[config.mk]
export PLATFORM = asap7
export DESIGN_NAME = duty_button_conditioner_flat
export DESIGN_NICKNAME = d
export VERILOG_FILES = /design/src/rtl/duty_button_conditioner_if.sv /design/src/rtl/duty_button_conditioner.sv /design/src/flat_wrapper.sv
export SDC_FILE = /design/constraint.sdc
export NUM_CORES = 1
export LEC_CHECK = 0
export BUFFER_PORTS_ARGS = -buffer_cell BUFx4_ASAP7_75t_R
export CAP_MARGIN = 20
export CORE_MARGIN = 1
export CORE_UTILIZATION = 50
export CORNER = TC
export DETAILED_ROUTE_END_ITERATION = 12
export PLACE_DENSITY_LB_ADDON = 0.05
export SLEW_MARGIN = 10
export SYNTH_ARGS = -nofsm -noshare
export SYNTH_HDL_FRONTEND = slang
export SYNTH_SLANG_ARGS = --single-unit
[constraint.sdc]
# times in ps, capacitances in fF
create_clock -name clk -period 415 [get_ports clk]
set_input_delay 62.25 -clock clk [delete_from_list [all_inputs] [get_ports clk]]
set_output_delay 62.25 -clock clk [all_outputs]
set_load 5 [all_outputs]
[src/rtl/duty_button_conditioner_if.sv]
// Button/command bundle between the raw duty buttons, the sample strobe and the PWM command consumer.
interface duty_button_conditioner_if;
    logic sample_en;
    logic btn_inc_raw;
    logic btn_dec_raw;
    logic duty_inc;
    logic duty_dec;
    logic inc_level;
    logic dec_level;

    modport master (
        output sample_en, btn_inc_raw, btn_dec_raw,
        input  duty_inc, duty_dec, inc_level, dec_level
    );

    modport slave (
        input  sample_en, btn_inc_raw, btn_dec_raw,
        output duty_inc, duty_dec, inc_level, dec_level
    );
endinterface

[src/rtl/duty_button_conditioner.sv]
// Synchronize, debounce and edge-detect the duty inc/dec buttons into arbitrated 1-clk command pulses.
// Optional auto-repeat while held: define DUTY_BTN_AUTO_REPEAT_EN.
module duty_button_conditioner #(
    parameter int DEBOUNCE_CYCLES = 4,
    parameter int REPEAT_DELAY    = 8,
    parameter int REPEAT_PERIOD   = 4
) (
    input  logic                        clk,
    input  logic                        rst_n,
    duty_button_conditioner_if.slave    bus
);

    typedef enum logic [1:0] {
        RELEASED        = 2'd0,
        CONFIRM_PRESS   = 2'd1,
        PRESSED         = 2'd2,
        CONFIRM_RELEASE = 2'd3
    } state_t;

    localparam int CW = $clog2(DEBOUNCE_CYCLES) + 1;
    localparam logic [CW-1:0] CNT_LAST = CW'(DEBOUNCE_CYCLES - 1);

    generate
        if (DEBOUNCE_CYCLES < 2 || REPEAT_DELAY < 1 || REPEAT_PERIOD < 1) begin : g_param_check
            $error("duty_button_conditioner: illegal parameter value");
        end
    endgenerate

    // Bit 0 is the increase button, bit 1 the decrease button.
    logic [1:0] raw_vec;
    logic [1:0] sync1_reg;
    logic [1:0] sync2_reg;
    logic [1:0] press_evt;
    logic [1:0] level_vec;
    logic       duty_inc_reg;
    logic       duty_dec_reg;

    assign raw_vec = {bus.btn_dec_raw, bus.btn_inc_raw};

    always_ff @(posedge clk) begin
        if (!rst_n) begin
            sync1_reg <= 2'b00;
            sync2_reg <= 2'b00;
        end else begin
            sync1_reg <= raw_vec;
            sync2_reg <= sync1_reg;
        end
    end

    generate
        for (genvar gi = 0; gi < 2; gi++) begin : g_btn
            state_t          state_reg;
            state_t          state_next;
            logic [CW-1:0]   cnt_reg;
            logic [CW-1:0]   cnt_next;
            logic            level_reg;
            logic            base_evt;
            logic            s;

            assign s = sync2_reg[gi];

            always_ff @(posedge clk) begin
                if (!rst_n) begin
                    state_reg <= RELEASED;
                    cnt_reg   <= '0;
                    level_reg <= 1'b0;
                end else begin
                    state_reg <= state_next;
                    cnt_reg   <= cnt_next;
                    level_reg <= (state_next == PRESSED) || (state_next == CONFIRM_RELEASE);
                end
            end

            always_comb begin
                state_next = state_reg;
                cnt_next   = cnt_reg;
                base_evt   = 1'b0;
                if (bus.sample_en) begin
                    case (state_reg)
                        RELEASED: begin
                            if (s) begin
                                state_next = CONFIRM_PRESS;
                                cnt_next   = CW'(1);
                            end
                        end
                        CONFIRM_PRESS: begin
                            if (!s) begin
                                state_next = RELEASED;
                            end else if (cnt_reg == CNT_LAST) begin
                                state_next = PRESSED;
                                base_evt   = 1'b1;
                            end else begin
                                cnt_next = cnt_reg + CW'(1);
                            end
                        end
                        PRESSED: begin
                            if (!s) begin
                                state_next = CONFIRM_RELEASE;
                                cnt_next   = CW'(1);
                            end
                        end
                        CONFIRM_RELEASE: begin
                            if (s) begin
                                state_next = PRESSED;
                            end else if (cnt_reg == CNT_LAST) begin
                                state_next = RELEASED;
                            end else begin
                                cnt_next = cnt_reg + CW'(1);
                            end
                        end
                        default: begin
                            state_next = RELEASED;
                            cnt_next   = '0;
                        end
                    endcase
                end
            end

`ifdef DUTY_BTN_AUTO_REPEAT_EN
            localparam int RMAX = (REPEAT_DELAY > REPEAT_PERIOD) ? REPEAT_DELAY : REPEAT_PERIOD;
            localparam int RW   = $clog2(RMAX + 1);
            localparam logic [RW-1:0] DELAY_TGT  = RW'(REPEAT_DELAY);
            localparam logic [RW-1:0] PERIOD_TGT = RW'(REPEAT_PERIOD);

            logic [RW-1:0] rcnt_reg;
            logic [RW-1:0] rcnt_next;
            logic          repeated_reg;
            logic          repeated_next;
            logic          rep_fire;
            logic [RW-1:0] rcnt_inc;
            logic [RW-1:0] rep_target;

            assign rcnt_inc   = rcnt_reg + RW'(1);
            assign rep_target = repeated_reg ? PERIOD_TGT : DELAY_TGT;

            always_ff @(posedge clk) begin
                if (!rst_n) begin
                    rcnt_reg     <= '0;
                    repeated_reg <= 1'b0;
                end else begin
                    rcnt_reg     <= rcnt_next;
                    repeated_reg <= repeated_next;
                end
            end

            // Count only ticks spent stably in PRESSED; a release bounce freezes the count.
            always_comb begin
                rcnt_next     = rcnt_reg;
                repeated_next = repeated_reg;
                rep_fire      = 1'b0;
                if ((state_reg == CONFIRM_PRESS && state_next == PRESSED) || state_next == RELEASED) begin
                    rcnt_next     = '0;
                    repeated_next = 1'b0;
                end else if (bus.sample_en && state_reg == PRESSED && s) begin
                    if (rcnt_inc == rep_target) begin
                        rep_fire      = 1'b1;
                        rcnt_next     = '0;
                        repeated_next = 1'b1;
                    end else begin
                        rcnt_next = rcnt_inc;
                    end
                end
            end

            assign press_evt[gi] = base_evt | rep_fire;
`else
            assign press_evt[gi] = base_evt;
`endif
            assign level_vec[gi] = level_reg;
        end
    endgenerate

    // Coincident inc/dec commands cancel each other.
    always_ff @(posedge clk) begin
        if (!rst_n) begin
            duty_inc_reg <= 1'b0;
            duty_dec_reg <= 1'b0;
        end else begin
            duty_inc_reg <= press_evt[0] & ~press_evt[1];
            duty_dec_reg <= press_evt[1] & ~press_evt[0];
        end
    end

    assign bus.duty_inc  = duty_inc_reg;
    assign bus.duty_dec  = duty_dec_reg;
    assign bus.inc_level = level_vec[0];
    assign bus.dec_level = level_vec[1];

endmodule

[src/flat_wrapper.sv]
// flat-port wrapper written by rule: the top's interface ports become plain ports
module duty_button_conditioner_flat 
#(
    parameter int DEBOUNCE_CYCLES = 4,
    parameter int REPEAT_DELAY    = 8,
    parameter int REPEAT_PERIOD   = 4
)
  (clk, rst_n, bus_sample_en, bus_btn_inc_raw, bus_btn_dec_raw, bus_duty_inc, bus_duty_dec, bus_inc_level, bus_dec_level);
  duty_button_conditioner_if bus_i ();
  input  logic clk;
  input  logic rst_n;
  input wire logic [$bits(bus_i.sample_en)-1:0] bus_sample_en;
  input wire logic [$bits(bus_i.btn_inc_raw)-1:0] bus_btn_inc_raw;
  input wire logic [$bits(bus_i.btn_dec_raw)-1:0] bus_btn_dec_raw;
  output wire logic [$bits(bus_i.duty_inc)-1:0] bus_duty_inc;
  output wire logic [$bits(bus_i.duty_dec)-1:0] bus_duty_dec;
  output wire logic [$bits(bus_i.inc_level)-1:0] bus_inc_level;
  output wire logic [$bits(bus_i.dec_level)-1:0] bus_dec_level;
  assign bus_i.sample_en = bus_sample_en;
  assign bus_i.btn_inc_raw = bus_btn_inc_raw;
  assign bus_i.btn_dec_raw = bus_btn_dec_raw;
  assign bus_duty_inc = bus_i.duty_inc;
  assign bus_duty_dec = bus_i.duty_dec;
  assign bus_inc_level = bus_i.inc_level;
  assign bus_dec_level = bus_i.dec_level;
  duty_button_conditioner #(.DEBOUNCE_CYCLES(DEBOUNCE_CYCLES), .REPEAT_DELAY(REPEAT_DELAY), .REPEAT_PERIOD(REPEAT_PERIOD)) u_core (.clk(clk), .rst_n(rst_n), .bus(bus_i));
endmodule
==> impl_results.md <==
- Status: completed
- CTS tree: done
- Worst slew margin: 82.56%
- Synth cell count leaders: 16 x DFFHQNx1, 10 x INVx1, 6 x OA211x2
- Fin crit period: 222.4 ps
- M2 wire length: 57 um
- Hold-critical path depth: 2
- Final setup margin: just under 200 ps
- Setup Buffers After CTS: 0
- F_max: 4496 MHz
- Clk Latency, worst-skew pair: 43 ps
- Clock skew: 3.284 ps
- Reg2reg setup slack: 216 ps
- M3 routed wirelength: 61 um
- Setup WS pre-CTS: 213.1 ps
- RR Startpoint: u_core.g_btn[0].cnt_reg[0]
- CP startpoint: u_core.g_btn[0].state_reg[1]
- Area contributors post-synth: DFFHQNx1 46%, OA211x2 7.0%, INVx1 4.3%
- CP Max Fanout: 3
- Switching Share: a little under a quarter
- Required time of the critical path: 353 ps
- Clock Power Share: 28.4%
- Internal power: 0.05612 mW
- First-pass GRT wire length: 229 um
- Mapped cell area: 10.06 um2
- Non-filler cells, final: 112
- Leading area contributor after synthesis: DFFHQNx1
- RSZ-0062 raised after global routing: false
- Worst setup EP type: primary output
- Layout overhead on the synthesized area: 17.97%
- Ys async rst share: 0%
- Post-route ant nets: 0
- H-Tree Depth: 1
- PortBufs: 8
- Pwr Total: about 0.073 mW
- Hold endpoint: u_core.sync1_reg[0]
- FF-to-FF path depth: 4
- VDD IR max: 1.654 mV
- Setup_tns: 0 ps
- Crit Path Category: reg2out
- Vias in the first global route: ~560
- Clock sink count: 16
- Part of the power in registers: between 60% and 70%
- Slew @ Worst Pin: 55.80 ps
- Final setup violation count: 0
- Hold Crit Class: in2reg
- Post-synthesis sequential area ratio: between 40% and 50%
- Max FFs per register: 6
- Final WL: 131 um
- Post-layout nets: 87
- Sequential cell area: around 4.7 um2
- GP Congestion: between 0.4 and 0.5
- Worst reg2reg path endpoint: u_core.bus.duty_dec
- Top cell type's share of synthesized area: 46.38%
- M4 wire length: 8 um
- Vias per inst: 5.375
- Static Leak: 10.27 nW
- Synthesized area per cell: 0.1417 um2
- Die H: 6.485 um
- Util after Layout: 62.04%
- Largest net degree at the start of global routing: 15
- Max-slew violations: 0
- Routed len/inst: 1.170 um
- CTS root buf: BUFx2
- FF+latch count, synth: 16
- YS warnings: 1
- Synth Flop Type: DFFHQNx1
- Antenna cell count: 0
- CP startpoint kind: flip-flop
- Hold_buf cts: 0
- Die width: 6.485 um
- Count leader, synth: DFFHQNx1
- Via Count: 602
- Die ar.: 42.06 um2
- 1st-iter DRT viols: 26
- Syn_nets: 76
- Post-DP HPWL: just under 100 um
- I/O Pins: 9
- Gate power share: 6.5%
- CTS buffer count: 3
- Post-CTS Resized: 0
- Multi-input logic area: 4.797 um2
- Clk pin slew, worst setup/hold paths: 27 ps
- Final hold viol count: 0
- Placed cell area: 11.65 um2
- Fillers: around 100
- Post-Synthesis Cells: 71
- Final instance area: 11.87 um2
- Placed cell count: roughly 110
- Maxcap violations: 0
- Arr. time, crit path: 160 ps
- # DRC: 0
- Switching pwr: about 0.017 mW
- Yosys cell types: 21
- Clk buf depth: 2
- Core Area: 19.13 um2
- GRT Util Overall: 4.406%
- Hold WS: 42.09 ps
- Power density cells: 6128 nW/um2
- Share of layout cells above drive strength 1: 37.50%
- Final cycle utilization of the critical path: 53.60%
- Initial core utilization: about 53%
- Rows: 16
- HP Start: bus_btn_inc_raw
- Grt ovf: 0
- Pre-Repair DR Iteration Count: 2
-- routing by layer --
metal,vias up,part of all wire (%),track usage [%]
M3,25,47,7.963
M1,256,-,-
M6,0,0,0
M4,6,6.1,2.300
M5,0,2.3,2.459
M7,-,0,0
M2,315,44,9.140
-- layout by cell type, fill, tap and decap left out --
master / synthesis / layout
DFFHQNx1: 16 / 16
INVx1: 10 / 10
BUFx4: 0 / 8
OA211x2: 6 / 6
NAND2x1: 5 / 5
NOR2x1: 5 / 5
AND2x2: 4 / 4
AND4x2: 3 / 3
AND3x1: 3 / 3
OAI21x1: 3 / 3
BUFx2: 1 / 3
NOR2x2: 2 / 2
XOR2x2: 2 / 2
OAI22x1: 2 / 2
AOI21x1: 2 / 2
NAND2x2: 1 / 1
NAND3x1: 1 / 1
AOI211x1: 1 / 1
OR4x1: 1 / 1
AND3x2: 1 / 1
OR3x1: 1 / 1
-- area by class of cell --
type,count,area share [%]
clock buffer,3,1.843
inverter,10,3.686
timing repair buffer,8,6.880
sequential,16,39.31
tap,32,7.862
multi-input combinational,43,40.42
-- power groups by stage --
stage	registers [mW]	logic, mW	clock network, mW
4_1_cts	0.0473	0.00478	0.0207
6_report	0.0473	0.00473	0.0207
2_1_floorplan	0.0492	0.00367	0
3_5_place_dp	0.0493	0.00476	0
3_3_place_gp	0.0493	0.00471	0
5_1_grt	0.0474	0.00498	0.0222
-- worst max-delay path: stages, from the launching register on --
cell and delay (ps):
DFFHQNx1 67, INVx1 18, BUFx4 32
-- worst max path at each step --
stage | to | slack [ps] | depth (start not counted)
after floorplan | u_core.bus.duty_dec | 220 | 4
after global placement | u_core.bus.duty_dec | 216 | 4
after detailed placement | u_core.bus.duty_dec | 213 | 4
after CTS | bus_inc_level | 192 | 2
after global routing | bus_inc_level | 186 | 2
final | bus_inc_level | 193 | 2
-- cell families after synthesis --
group,Yosys count,synth area share (%)
DFF,16,46.38
and+or+nand+nor,27,27.10
buffers and inverters,12,5.942
xor gates and xnor gates,2,3.188
AOI/OAI and AO/OA,14,17.39
(Power assumes the default switching activity.)
